[src/rtl/seg7_pkg.sv]
// Shared seven-segment definitions: segment patterns, sample layout and the
// inverse 4511-style decode used by the display-side capture monitor.
package seg7_pkg;

    localparam logic [6:0] SEG_0     = 7'h3F;
    localparam logic [6:0] SEG_1     = 7'h06;
    localparam logic [6:0] SEG_2     = 7'h5B;
    localparam logic [6:0] SEG_3     = 7'h4F;
    localparam logic [6:0] SEG_4     = 7'h66;
    localparam logic [6:0] SEG_5     = 7'h6D;
    localparam logic [6:0] SEG_6     = 7'h7C;
    localparam logic [6:0] SEG_6T    = 7'h7D;
    localparam logic [6:0] SEG_7     = 7'h07;
    localparam logic [6:0] SEG_8     = 7'h7F;
    localparam logic [6:0] SEG_9     = 7'h67;
    localparam logic [6:0] SEG_9T    = 7'h6F;
    localparam logic [6:0] SEG_BLANK = 7'h00;

    localparam logic [3:0] BLANK_CODE = 4'hF;

    // dig_n[0] is dig1; digit enables stay active-low as sampled from the pins.
    typedef struct packed {
        logic [3:0] dig_n;
        logic       dp;
        logic [6:0] y;
    } sample_t;

    typedef struct packed {
        logic       legal;
        logic       blank;
        logic [3:0] code;
    } bcd_t;

    function automatic bcd_t seg7_to_bcd(input logic [6:0] seg);
        bcd_t r;
        r.legal = 1'b1;
        r.blank = 1'b0;
        r.code  = BLANK_CODE;
        case (seg)
            SEG_0:          r.code = 4'd0;
            SEG_1:          r.code = 4'd1;
            SEG_2:          r.code = 4'd2;
            SEG_3:          r.code = 4'd3;
            SEG_4:          r.code = 4'd4;
            SEG_5:          r.code = 4'd5;
            SEG_6, SEG_6T:  r.code = 4'd6;
            SEG_7:          r.code = 4'd7;
            SEG_8:          r.code = 4'd8;
            SEG_9, SEG_9T:  r.code = 4'd9;
            SEG_BLANK:      r.blank = 1'b1;
            default:        r.legal = 1'b0;
        endcase
        return r;
    endfunction

endpackage

[src/rtl/seg7_stable_det.sv]
// Synchronizes the display pins and flags the single cycle in which a newly
// stable sample should be captured.
module seg7_stable_det
    import seg7_pkg::*;
#(
    parameter int STABLE_CYCLES = 4,
    parameter int CW            = 3
) (
    input  logic       CP,
    input  logic       MR,
    input  logic [6:0] y,
    input  logic [3:0] dig_n,
    input  logic       dp,
    output logic       cap_en,
    output sample_t    sample
);

    localparam logic [CW-1:0] CNT_MAX = CW'(STABLE_CYCLES - 1);
    localparam logic [CW-1:0] CNT_CAP = CW'(STABLE_CYCLES - 2);

    sample_t       sync1;
    sample_t       sync2;
    sample_t       prev;
    logic [CW-1:0] cnt;
    logic          armed;
    logic          same;
    logic          any_on;

    assign sample = sync2;
    assign same   = (sync2 == prev);
    assign any_on = ~&sync2.dig_n;
    assign cap_en = armed && same && (cnt == CNT_CAP) && any_on;

    // NOTE: sequential state uses non-blocking assignments so every flop in
    // this block samples pre-edge values, which keeps the synchronizer chain
    // and the prev/counter comparison one clean stage apart.
    always_ff @(posedge CP or posedge MR) begin
        if (MR) begin
            sync1 <= '0;
            sync2 <= '0;
            prev  <= '0;
            cnt   <= '0;
            armed <= 1'b1;
        end else begin
            sync1 <= {dig_n, dp, y};
            sync2 <= sync1;
            prev  <= sync2;
            if (!same) begin
                cnt   <= '0;
                armed <= 1'b1;
            end else begin
                if (cnt != CNT_MAX)
                    cnt <= cnt + 1'b1;
                // One capture per stable pattern; a change re-arms.
                if (cap_en)
                    armed <= 1'b0;
            end
        end
    end

endmodule

[src/rtl/seg7_capture.sv]
// Display-side monitor: reads the multiplexed seven-segment bus back into
// per-position BCD, flags illegal patterns and signals completed frames.
module seg7_capture
    import seg7_pkg::*;
#(
    parameter int STABLE_CYCLES = 4,
    parameter int CW            = 3
) (
    input  logic        CP,
    input  logic        MR,
    input  logic [6:0]  Y,
    input  logic        dig1,
    input  logic        dig2,
    input  logic        dig3,
    input  logic        dig4,
    input  logic        dp,
    input  logic        clr,
    output logic [15:0] digits,
    output logic [3:0]  dps,
    output logic [3:0]  blank,
    output logic [3:0]  dvalid,
    output logic        cap,
    output logic        frame_done,
    output logic        err
);

    sample_t    sample;
    logic       cap_en;
    bcd_t       dec;
    logic [3:0] active;
    logic [3:0] mask;
    logic [3:0] mask_merged;

    seg7_stable_det #(
        .STABLE_CYCLES (STABLE_CYCLES),
        .CW            (CW)
    ) u_stable (
        .CP     (CP),
        .MR     (MR),
        .y      (Y),
        .dig_n  ({dig4, dig3, dig2, dig1}),
        .dp     (dp),
        .cap_en (cap_en),
        .sample (sample)
    );

    // NOTE: every signal driven here gets a value on every path, so no latch
    // is inferred.
    always_comb begin
        dec         = seg7_to_bcd(sample.y);
        active      = ~sample.dig_n;
        mask_merged = (clr ? 4'b0000 : mask) | active;
    end

    always_ff @(posedge CP or posedge MR) begin
        if (MR) begin
            digits     <= '0;
            dps        <= '0;
            blank      <= '0;
            dvalid     <= '0;
            cap        <= 1'b0;
            frame_done <= 1'b0;
            err        <= 1'b0;
            mask       <= '0;
        end else begin
            cap        <= cap_en;
            frame_done <= 1'b0;

            if (clr) begin
                err    <= 1'b0;
                dvalid <= '0;
                mask   <= '0;
            end

            // Capture assignments come after clr so a coincident capture wins.
            if (cap_en) begin
                for (int i = 0; i < 4; i++) begin
                    if (active[i]) begin
                        digits[i*4 +: 4] <= dec.code;
                        dps[i]           <= sample.dp;
                        blank[i]         <= dec.blank;
                        dvalid[i]        <= dec.legal;
                    end
                end
                if (!dec.legal)
                    err <= 1'b1;
                // Only legal captures count toward a frame.
                if (dec.legal) begin
                    if (mask_merged == 4'b1111) begin
                        frame_done <= 1'b1;
                        mask       <= '0;
                    end else begin
                        mask <= mask_merged;
                    end
                end
            end
        end
    end

endmodule

[config.mk]
export PLATFORM = ihp-sg13g2
export DESIGN_NAME = seg7_capture
export DESIGN_NICKNAME = d
export VERILOG_FILES = /design/src/rtl/seg7_pkg.sv /design/src/rtl/seg7_stable_det.sv /design/src/rtl/seg7_capture.sv
export SDC_FILE = /design/constraint.sdc
export NUM_CORES = 1
export LEC_CHECK = 0
export BUFFER_PORTS_ARGS = -buffer_cell sg13g2_buf_2
export CAP_MARGIN = 15
export CORE_MARGIN = 22
export CORE_UTILIZATION = 26
export DETAILED_ROUTE_END_ITERATION = 7
export SLEW_MARGIN = 20
export SYNTH_ARGS = -nofsm -noshare
export SYNTH_HDL_FRONTEND = slang
export SYNTH_SLANG_ARGS = --single-unit
export TNS_END_PERCENT = 5
[constraint.sdc]
create_clock -name CP -period 1.8 [get_ports CP]
set_input_delay 0.18 -clock CP [delete_from_list [all_inputs] [get_ports CP]]
set_output_delay 0.18 -clock CP [all_outputs]
set_load 0.01 [all_outputs]
==> out/metrics.yaml, run 1 <==
routing:
  drt_iter0_drc: 83
  vias: 2026
  drt-vias-per-instance: 5.98
  ant_nets: 0
  routed_wl_um: 9210
  drt-wirelength-per-cell_um: 27.2
  drt-pass1-iter-count: 4
  drc: 0
clock_network:
  cts_tree: "done"
  clk_pin_slew_worst_paths_ns: 0.03
  h-tree-depth: 4
  cts_sinks: 75
  cts_buffers: 17
  clockBufferDepth: 2
  clockRootBuffer: "buf_8"
  clkLatencyLatePin_ns: 0.30
layout:
  diodes: 0
  nNetsFinal: 351
  area_growth_pct: 24.0
  drive_gt1_share_pct: 22.7
  multiInputGateArea_um2: 1740
  fill_cells: 1343
  regArea_um2: 3670
  fin_cells: 339
job:
  drv_cap: 0
synthesis:
  yosys.area.top_type_share_pct: 64.8
  synth.most_common_cell: "dfrbpq_1"
  yosysSeqAreaShare_pct: 64.8
  synth_cell_types: 31
  syn_inst: 245
  synth_common_cells: "dfrbpq_1, nand2_1, o21ai_1, mux2_1, xor2_1"
  ys.flop_type: "dfrbpq_1"
  ys_seq_elements: 75
  synth_area_leader_cell: "dfrbpq_1"
  mappedNetlistArea_um2: 5670
  yosysWarnings: 1
  syn_nets: 260
  synth.area.top_cells: "dfrbpq_1, mux2_1, xor2_1, o21ai_1, nand2_1"
  avgSynthCellArea_um2: 23.1
floorplanning:
  core_um2: 21200
  chipWidth_um: 192
  dieArea_um2: 36700
  taps: 0
  start_util_pct: 26.8
  fp-row-count: 38
  io_pins: 46
  chipHeight_um: 192
timing:
  tns_ns: 0
  setup_viol: 0
  clock_skew_ns: 0.0124
  rsz0062_at_grt: "no"
  maxSlewViolCount: 0
  drv_fanout: 1
  period_share_pct: 85.7
  hold_viol_final: 0
  tightestPinTransition_ns: 0.351
  slew_headroom_pct: 86.0
  period_minus_slack_ns: 1.54
  max_freq_ghz: 0.648
global_routing:
  antenna_found_initial: 0
  grt_pass1_wl_um: 14500
  grt_pass1_vias: 2217
  grt_max_degree: 17
  grt_overflow: 0
  track_usage_pct: 3.63
power_and_ir_drop:
  combPwrFrac_pct: 2.7
  ir_drop_mv: 4.78
  pwr-share-clk_pct: 43.7
  switchingPower_uw: 604
  leakage_uw: 0.933
  pwr-share-seq_pct: 53.6
  p_per_area_nw_per_um2: 606
  internal_power_uw: 3660
  switching_share_pct: 14.2
worst_setup_path:
  critPathRequiredTime_ns: 1.98
  critPathTopFamily: "compound AO/OA/AOI/OAI gates"
  critPathMaxStageDelay_ns: 0.33
  cp_slowest_cell: "a221oi_1"
  crit_path_start_kind: "flop"
  crit_arrival_ns: 1.72
  cp-end-kind: "flop"
  crit_chain: "buf_1 > nand2b_1 > o21ai_1 > a221oi_1 > nand3_1 > buf_1 > mux2_1"
  worst-setup-path-type: "reg -> reg"
  cp_common_cell: "buf_1"
  worstPathMaxFanout: 6
  critical_path_buf_inv_count: 2
place:
  dp.cells: 305
  hpwl_um: 7090
  port_buffers: 45
  finalWeightedCongestion: 0.497
hold_path:
  hold_path.class: "in -> reg"
outcome:
  run_status: "finished with violations"
  violations: "max-fanout violations"
## registers in the layout (all words and copies together), names as in the netlist
signal / cells
digits: 16
u_stable.prev: 12
u_stable.sample: 12
u_stable.sync1: 12
blank: 4
dps: 4
dvalid: 4
mask: 4
u_stable.cnt: 3
cap: 1
err: 1
frame_done: 1
u_stable.armed: 1
## stage by stage
stage          power [uW]  cell area, um2  util [%]  hold slack, ns  setup slack [ns]
5_1_grt              4380            7030      33.2           0.144             0.145
4_1_cts              4290            7030      33.2           0.160             0.281
3_5_place_dp         2400            6060      28.6           0.184             0.288
3_3_place_gp         2400            6060      28.6           0.185             0.331
6_report             4260            7030      33.2           0.173             0.257
2_1_floorplan        2380            5670         -           0.184             0.108
## power by group through the flow
| stage | combinational (uW) | sequential [uW] | clock (uW) |
|---|---|---|---|
| after CTS | 115 | 2280 | 1900 |
| after global placement | 97.3 | 2300 | 0 |
| after detailed placement | 98.8 | 2300 | 0 |
| after floorplan | 81.9 | 2300 | 0 |
| after global routing | 125 | 2290 | 1960 |
| final | 114 | 2280 | 1860 |
## final timing paths
| path | from | endpoint | slack (ns) | depth (start not counted) |
|---|---|---|---|---|
| max in group asynchronous | MR | dps[1]$_DFFE_PP0P_ | 1.15 | 4 |
| hold reg to reg | u_stable.sync1[1]$_DFF_PP0_ | u_stable.sample[1]$_DFF_PP0_ | 0.19 | 0 |
| setup / recovery | u_stable.sample[2]$_DFF_PP0_ | dvalid[0]$_DFF_PP0_ | 0.26 | 7 |
| min in group asynchronous | MR | u_stable.sync1[11]$_DFF_PP0_ | 0.18 | 2 |
| setup reg to reg | u_stable.sample[2]$_DFF_PP0_ | dvalid[0]$_DFF_PP0_ | 0.26 | 7 |
| hold / removal | clr | mask[3]$_DFF_PP0_ | 0.17 | 3 |
## worst register-to-register path, stage by stage, from the launching register on
cell and delay (ns):
dfrbpq_1 0.22, buf_1 0.13, nand2b_1 0.09, o21ai_1 0.08
a221oi_1 0.33, nand3_1 0.28, buf_1 0.17, mux2_1 0.13
## metal layers
metal | routed length (um) | vias up | track usage (%) | share of wire, %
Metal1 | - | 1111 | - | -
Metal2 | 4510 | 894 | 8.02 | 49
Metal3 | 4630 | 21 | 6.61 | 50
Metal4 | 68 | 0 | 0 | 0.74
Metal5 | 0 | - | 0 | 0
## area by class of cell
cell class,count,share of cell area [%]
timing repair buffer,84,11.4
multi-input combinational,152,24.8
clock inverter,5,0.387
clock buffer,17,10.7
sequential,75,52.3
inverter,6,0.465
## cells in the final DEF, fill, tap and decap left out, types with 4 or more instances in the layout
master,synthesis,layout
dlygate4sd3_1,0,12
buf_16,1,16
nand4_1,6,6
dfrbpq_1,75,75
xor2_1,12,12
o21ai_1,18,18
buf_2,0,47
buf_1,4,25
nand3_1,5,5
nand2b_1,10,10
nor3_1,10,10
or2_2,4,4
nor4_2,4,4
mux2_1,17,17
nand2_1,19,19
nor2b_1,5,5
and4_1,5,5
inv_1,6,11
nor2_1,8,8
a221oi_1,6,6
and2_1,4,4
## what timing repair did
item                                    4_1_cts  5_1_grt
setup buffers                                 0        0
hold endpoints to repair                     12        0
resized for setup                             0        0
hold buffers                                 12        0
endpoints found under the setup margin        0        0
## logic make-up after synthesis
logic type / share of synthesized area, %
xor gates and xnor gates: 3.33
muxes: 5.44
AOI/OAI and AO/OA: 5.47
buffers and inverters: 4.48
and+or+nand+nor: 16.5
DFF: 64.8
Power figures use the tool's default switching activity.
==> inputs of run 2 (changes only) <==
ABC_AREA = 1   (was unset)
==> run 2 against run 1 <==
The flow still finishes with violations (max-fanout violations). Register-to-register slack better by 0.06 ns. Worst setup slack better by 0.056 ns. Core utilization up 0.88 points. Clock power about the same. Clock skew down 0.0069 ns. Highest routed layer unchanged. Critical path depth up 1. Critical endpoint is now dps[3]$_DFFE_PP0P_.
==> out/metrics.yaml, run 2 <==
outcome:
  run_status: "finished with violations"
  violations: "max-fanout violations"
clock_network:
  cts_sinks: 75  # unchanged
  clockRootBuffer: "buf_8"
  cts_buffers: 17  # unchanged
  clk_pin_slew_worst_paths_ns: 0.03  # about the same
  cts_resized: 0  # unchanged
  clockBufferDepth: 2  # unchanged
  cts_tree: "done"
  h-tree-depth: 4  # unchanged
  clkLatencyLatePin_ns: 0.29  # about the same
routing:
  drt-wirelength-per-cell_um: 24.1  # -11%
  drt-vias-per-instance: 5.53  # -7.4%
  routed_wl_um: 8700  # -5.6%
  wl_metal4_um: 147  # +120%
  drt_iter0_drc: 54  # -35%
  metal3RoutedLength_um: 4170  # -9.8%
  drt-metal2-wl_um: 4380  # -3.0%
  vias: 1998  # -1.4%
  drc: 0  # unchanged
  drt-pass1-iter-count: 4  # unchanged
  ant_nets: 0  # unchanged
power_and_ir_drop:
  switching_share_pct: 14.1  # -0.050 points
  pwr-share-clk_pct: 44.0  # +0.3 points
  power.total_uw: 4250  # -0.27%
  p_per_area_nw_per_um2: 627  # +3.5%
  ir_drop_mv: 25.5  # +430%
  switchingPower_uw: 600  # -0.62%
  combPwrFrac_pct: 2.3  # -0.4 points
  pwr-share-seq_pct: 53.7  # about the same
  internal_power_uw: 3650  # -0.21%
  leakage_uw: 0.867  # -7.0%
synthesis:
  synth.most_common_cell: "nand2_1"
  synth_cell_types: 19  # -39%
  syn_nets: 278  # +6.9%
  synth.area.top_cells: "dfrbpq_1, nand2_1, o21ai_1, xnor2_1, nor2_1"
  yosysWarnings: 1  # unchanged
  avgSynthCellArea_um2: 20.0  # -14%
  synth_area_leader_cell: "dfrbpq_1"
  mappedNetlistArea_um2: 5250  # -7.3%
  ys_seq_elements: 75  # unchanged
  yosysSeqAreaShare_pct: 69.9  # +5.1 points
  ys.flop_type: "dfrbpq_1"
  yosys.area.top_type_share_pct: 69.9  # +5.1 points
  synth_common_cells: "nand2_1, dfrbpq_1, o21ai_1, inv_1, nor2_1"
  syn_inst: 263  # +7.3%
floorplanning:
  dieArea_um2: 34700  # -5.7%
  core_um2: 19900  # -6.1%
  chipWidth_um: 186  # -2.9%
  start_util_pct: 26.4  # -0.34 points
  io_pins: 46  # unchanged
  taps: 0  # unchanged
  chipHeight_um: 186  # -2.9%
  fp-row-count: 37  # -2.6%
hold_path:
  hold_path.class: "in -> reg"
timing:
  maxSlewViolCount: 0  # unchanged
  tns_ns: 0  # unchanged
  tightestPinTransition_ns: 0.282  # -0.0686 ns
  drv_fanout: 1  # unchanged
  setup_viol: 0  # unchanged
  hold_viol_final: 0  # unchanged
  period_minus_slack_ns: 1.49  # -0.0558 ns
  slew_headroom_pct: 88.7  # +2.7 points
  worst_slack_ns: 0.313  # +0.0558 ns
  max_freq_ghz: 0.673  # +3.8%
  period_share_pct: 82.6  # -3.1 points
  clock_skew_ns: 0.00547  # -0.00688 ns
  rsz0062_at_grt: "no"
worst_setup_path:
  critPathMaxStageDelay_ns: 0.26  # -0.07 ns
  crit_arrival_ns: 1.64  # -0.08 ns
  worstPathMaxFanout: 8  # +2
  cp_common_cell: "nand3_1"
  critPathTopFamily: "simple AND/OR/NAND/NOR gates"
  critPathRequiredTime_ns: 1.95  # -0.03 ns
  worst-setup-path-type: "reg -> reg"
  cp-end-kind: "flop"
  critical_path_buf_inv_count: 2  # unchanged
  cp_slowest_cell: "nand3_1"
  crit_path_start_kind: "flop"
  crit_chain: "xnor2_1 > nand3_1 > nor2_2 > nand3_1 > nor2b_2 > inv_4 > buf_1 > o21ai_1"
global_routing:
  grt_overflow: 0  # unchanged
  track_usage_pct: 3.68  # +0.053 points
  grt_pass1_wl_um: 13700  # -5.1%
  grt_pass1_vias: 2117  # -4.5%
  antenna_found_initial: 0  # unchanged
  grt_max_degree: 17  # unchanged
layout:
  nNetsFinal: 373  # +6.3%
  regMostFlops: "digits"
  drive_gt1_share_pct: 19.9  # -2.8 points
  largest_register_ffs: 16  # unchanged
  final_area_um2: 6770  # -3.6%
  mostFrequentLayoutCells: "nand2_1, dfrbpq_1, buf_2"
  final_common_cell: "nand2_1"
  area_growth_pct: 28.9
  fill_cells: 1254  # -6.6%
  diodes: 0  # unchanged
  fin_cells: 361  # +6.5%
place:
  pre_cts_slack_ns: 0.311  # +0.0225 ns
  hpwl_um: 6900  # -2.6%
  port_buffers: 45  # unchanged
  place_area_um2: 5800  # -4.2%
  dp.cells: 327  # +7.2%
  finalWeightedCongestion: 0.489  # -1.5%
job:
  drv_cap: 0  # unchanged
-- run 2: power by group through the flow --
stage                     clock network (uW)  registers, uW  logic [uW]
after floorplan                            0           2300        52.5
after global placement                     0           2300        81.8
after detailed placement                   0           2300        83.0
after CTS                               1900           2280        98.9
after global routing                    1970           2290         108
final                                   1870           2280        96.9
-- run 2: stage by stage --
step,hold slack (ns),util [%]
5_1_grt,0.125,34.1
6_report,0.127,34.1
3_5_place_dp,0.184,29.2
4_1_cts,0.116,34.1
2_1_floorplan,0.184,-
3_3_place_gp,0.184,29.2
-- run 2: worst reg2reg max path, stage by stage (launching register included) --
cell	delay, ns
dfrbpq_1	0.25
xnor2_1	0.13
nand3_1	0.12
nor2_2	0.08
nand3_1	0.26
nor2b_2	0.21
inv_4	0.05
buf_1	0.13
o21ai_1	0.13
-- run 2: path summary, 6_finish.rpt --
path | startpoint | to | slack (ns) | depth (start not counted)
worst max-delay path | u_stable.sample[4]$_DFF_PP0_ | dps[3]$_DFFE_PP0P_ | 0.31 | 8
worst min-delay path | clr | err$_DFF_PP0_ | 0.13 | 4
worst max register to register | u_stable.sample[4]$_DFF_PP0_ | dps[3]$_DFFE_PP0P_ | 0.31 | 8
worst min register to register | u_stable.sync1[3]$_DFF_PP0_ | u_stable.sample[3]$_DFF_PP0_ | 0.19 | 0
max in group asynchronous | MR | dvalid[3]$_DFF_PP0_ | 1.12 | 4
min in group asynchronous | MR | u_stable.sample[1]$_DFF_PP0_ | 0.32 | 3
-- run 2: logic make-up after synthesis --
logic type | share of synthesized area [%]
DFF | 69.9
AOI/OAI and AO/OA | 5.52
and+or+nand+nor | 18.6
xor gates and xnor gates | 3.31
buffers and inverters | 2.59
-- run 2: cell type report --
cell class	instances	area, um2	share of cell area [%]
multi-input cells	167	1440	21.3
clock inverters	5	27.2	0.402
clock buffers	17	749	11.1
repair buffers	76	742	11.0
flip-flops and latches	75	3670	54.2
inverters	21	136	2.01
-- run 2: timing repair --
item	CTS	global route
setup endpoints to repair	0	0
setup buffers	0	0
endpoints found under the hold margin	12	0
hold buffers	12	0
-- run 2: metal layers --
metal / vias up / part of all wire (%) / GRT usage (%)
Metal1: 1105 / - / -
Metal2: 869 / 50 / 8.46
Metal3: 24 / 48 / 6.46
Metal4: 0 / 1.7 / 0
Metal5: - / 0 / 0
==> inputs of run 3 (changes only) <==
ABC_AREA = 0   (was 1)
clock period = 1.6 ns   (was 1.8 ns; I/O delays follow)
==> run 3 against run 2 <==
The run still ends with max-fanout violations unresolved. Core utilization fell by 0.51 points. Wire length rose by 8.1%. Clock skew rose by 0.0019 ns. Critical path type unchanged. Largest cell class unchanged.
==> out/metrics.yaml, run 3 (synthesized netlist as in run 1, its figures left out) <==
clock_network:
  h-tree-depth: 4  # unchanged
  clockRootBuffer: "buf_8"
  cts_tree: "done"
  clk_pin_slew_worst_paths_ns: 0.03  # about the same
  cts_sinks: 75  # unchanged
  clockBufferDepth: 2  # unchanged
  clkLatencyLatePin_ns: 0.30  # about the same
  cts_buffers: 17  # unchanged
power_and_ir_drop:
  leakage_uw: 0.931  # +7.4%
  pwr-share-seq_pct: 53.2  # -0.5 points
  combPwrFrac_pct: 2.8  # +0.5 points
  p_per_area_nw_per_um2: 678  # +8.1%
  pwr-share-clk_pct: 43.9  # about the same
  switchingPower_uw: 702  # +17%
  ir_drop_mv: 12.9  # -49%
  switching_share_pct: 14.6  # +0.46 points
  internal_power_uw: 4120  # +13%
worst_setup_path:
  critPathTopFamily: "simple AND/OR/NAND/NOR gates"
  crit_chain: "xor2_1 > nor4_2 > nand3_1 > buf_1 > nor3_2 > and2_1"
  crit_arrival_ns: 1.65  # about the same
  crit_path_start_kind: "flop"
  worst-setup-path-type: "reg -> reg"
  critPathRequiredTime_ns: 1.77  # -0.18 ns
  r2r_slack_ns: 0.12  # -0.19 ns
  critPathMaxStageDelay_ns: 0.27  # about the same
  critical_path_buf_inv_count: 1  # -1
  worstPathMaxFanout: 6  # -2
  cp_slowest_cell: "nor4_2"
  cp-end-kind: "flop"
routing:
  ant_nets: 0  # unchanged
  metal3RoutedLength_um: 4700  # +13%
  drt-vias-per-instance: 6.02  # +8.8%
  drc: 0  # unchanged
  drt-wirelength-per-cell_um: 27.0  # +12%
  routed_wl_um: 9410  # +8.1%
  drt-pass1-iter-count: 4  # unchanged
  drt_iter0_drc: 72  # +33%
  drt-metal2-wl_um: 4570  # +4.5%
  wl_metal4_um: 129  # -12%
  vias: 2096  # +4.9%
timing:
  rsz0062_at_grt: "no"
  whs_ns: 0.117  # -0.00954 ns
  setup_viol: 0  # unchanged
  maxSlewViolCount: 0  # unchanged
  period_minus_slack_ns: 1.48  # -0.00630 ns
  hold_viol_final: 0  # unchanged
  period_share_pct: 92.5  # +9.9 points
  tightestPinTransition_ns: 0.299  # +0.0164 ns
  clock_skew_ns: 0.00739  # +0.00191 ns
  drv_fanout: 1  # unchanged
  worst_slack_ns: 0.119  # -0.194 ns
  max_freq_ghz: 0.675  # +0.43%
  slew_headroom_pct: 88.1  # -0.65 points
  tns_ns: 0  # unchanged
global_routing:
  grt_pass1_vias: 2300  # +8.6%
  grt_pass1_wl_um: 14800  # +7.9%
  track_usage_pct: 3.67  # -0.0051 points
  antenna_found_initial: 0  # unchanged
  grt_overflow: 0  # unchanged
  grt_max_degree: 17  # unchanged
floorplanning:
  chipHeight_um: 192  # +3.0%
  start_util_pct: 26.8  # +0.34 points
  dieArea_um2: 36700  # +6.0%
  taps: 0  # unchanged
  chipWidth_um: 192  # +3.0%
  io_pins: 46  # unchanged
  fp-row-count: 38  # +2.7%
  core_um2: 21200  # +6.5%
hold_path:
  hold_path.class: "in -> async"
layout:
  regMostFlops: "digits"
  utilization_pct: 33.6  # -0.51 points
  largest_register_ffs: 16  # unchanged
  mostFrequentLayoutCells: "dfrbpq_1, buf_2, buf_1"
  fill_cells: 1329  # +6.0%
  drive_gt1_share_pct: 23.0  # +3.0 points
  nNetsFinal: 360  # -3.5%
  diodes: 0  # unchanged
  final_common_cell: "dfrbpq_1"
  area_growth_pct: 25.3
place:
  finalWeightedCongestion: 0.513  # +4.9%
  port_buffers: 45  # unchanged
  hpwl_um: 7120  # +3.1%
  pre_cts_slack_ns: 0.0794  # -0.231 ns
job:
  drv_cap: 0  # unchanged
outcome:
  violations: "max-fanout violations"
  run_status: "finished with violations"
[run 3: cell count changes in the layout (fill, tap and decap cells not counted), moves of 9 or more]
cell / delta
xnor2_1: -11
mux2_1: +17
inv_1: -12
nand2b_1: +10
xor2_1: +12
buf_1: +14
nor2_1: -9
nand2_1: -60
[run 3: worst paths after layout]
check,startpoint,cells after the start,endpoint
worst min-delay path,MR,2,u_stable.sync1[11]$_DFF_PP0_
worst min register to register,u_stable.sync1[7]$_DFF_PP0_,0,u_stable.sample[7]$_DFF_PP0_
worst max-delay path,u_stable.sample[2]$_DFF_PP0_,6,frame_done$_DFF_PP0_
worst max register to register,u_stable.sample[2]$_DFF_PP0_,6,frame_done$_DFF_PP0_
min in group CP,clr,3,mask[0]$_DFF_PP0_
max in group asynchronous,MR,4,u_stable.cnt[1]$_DFFE_PP0P_
[run 3: area by class of cell]
class | instances | area, um2 | share of cell area (%)
clock inverter | 5 | 27.2 | 0.383
multi-input combinational | 152 | 1750 | 24.6
timing repair buffer | 93 | 876 | 12.3
clock buffer | 17 | 749 | 10.5
inverter | 6 | 34.5 | 0.485
sequential | 75 | 3670 | 51.7
[run 3: power by group through the flow]
| stage | sequential [uW] | clock, uW | combinational [uW] |
|---|---|---|---|
| floorplan | 2580 | 0 | 92.3 |
| global placement | 2590 | 0 | 117 |
| detailed placement | 2590 | 0 | 119 |
| CTS | 2570 | 2160 | 137 |
| global route | 2570 | 2230 | 150 |
| finish | 2570 | 2120 | 137 |
[run 3: per-stage QoR]
step / power, uW / cell area (um2) / instances
final: 4820 / 7110 / 348
after global routing: 4950 / 7110 / 348
after CTS: 4860 / 7090 / 347
after detailed placement: 2710 / 6120 / 313
after global placement: 2700 / 6120 / 313
after floorplan: 2680 / 5670 / 245
[run 3: per-layer routing]
metal,GRT usage [%],share of wire (%),vias to the layer above
Metal1,-,-,1127
Metal2,8.45,49,945
Metal3,6.45,50,24
Metal4,0,1.4,0
Metal5,0,0,-
[run 3: what timing repair did]
item,CTS,global route
setup buffers,0,1
resized for setup,0,1
hold endpoints to repair,12,0
hold buffers,12,0
endpoints found under the setup margin,0,10
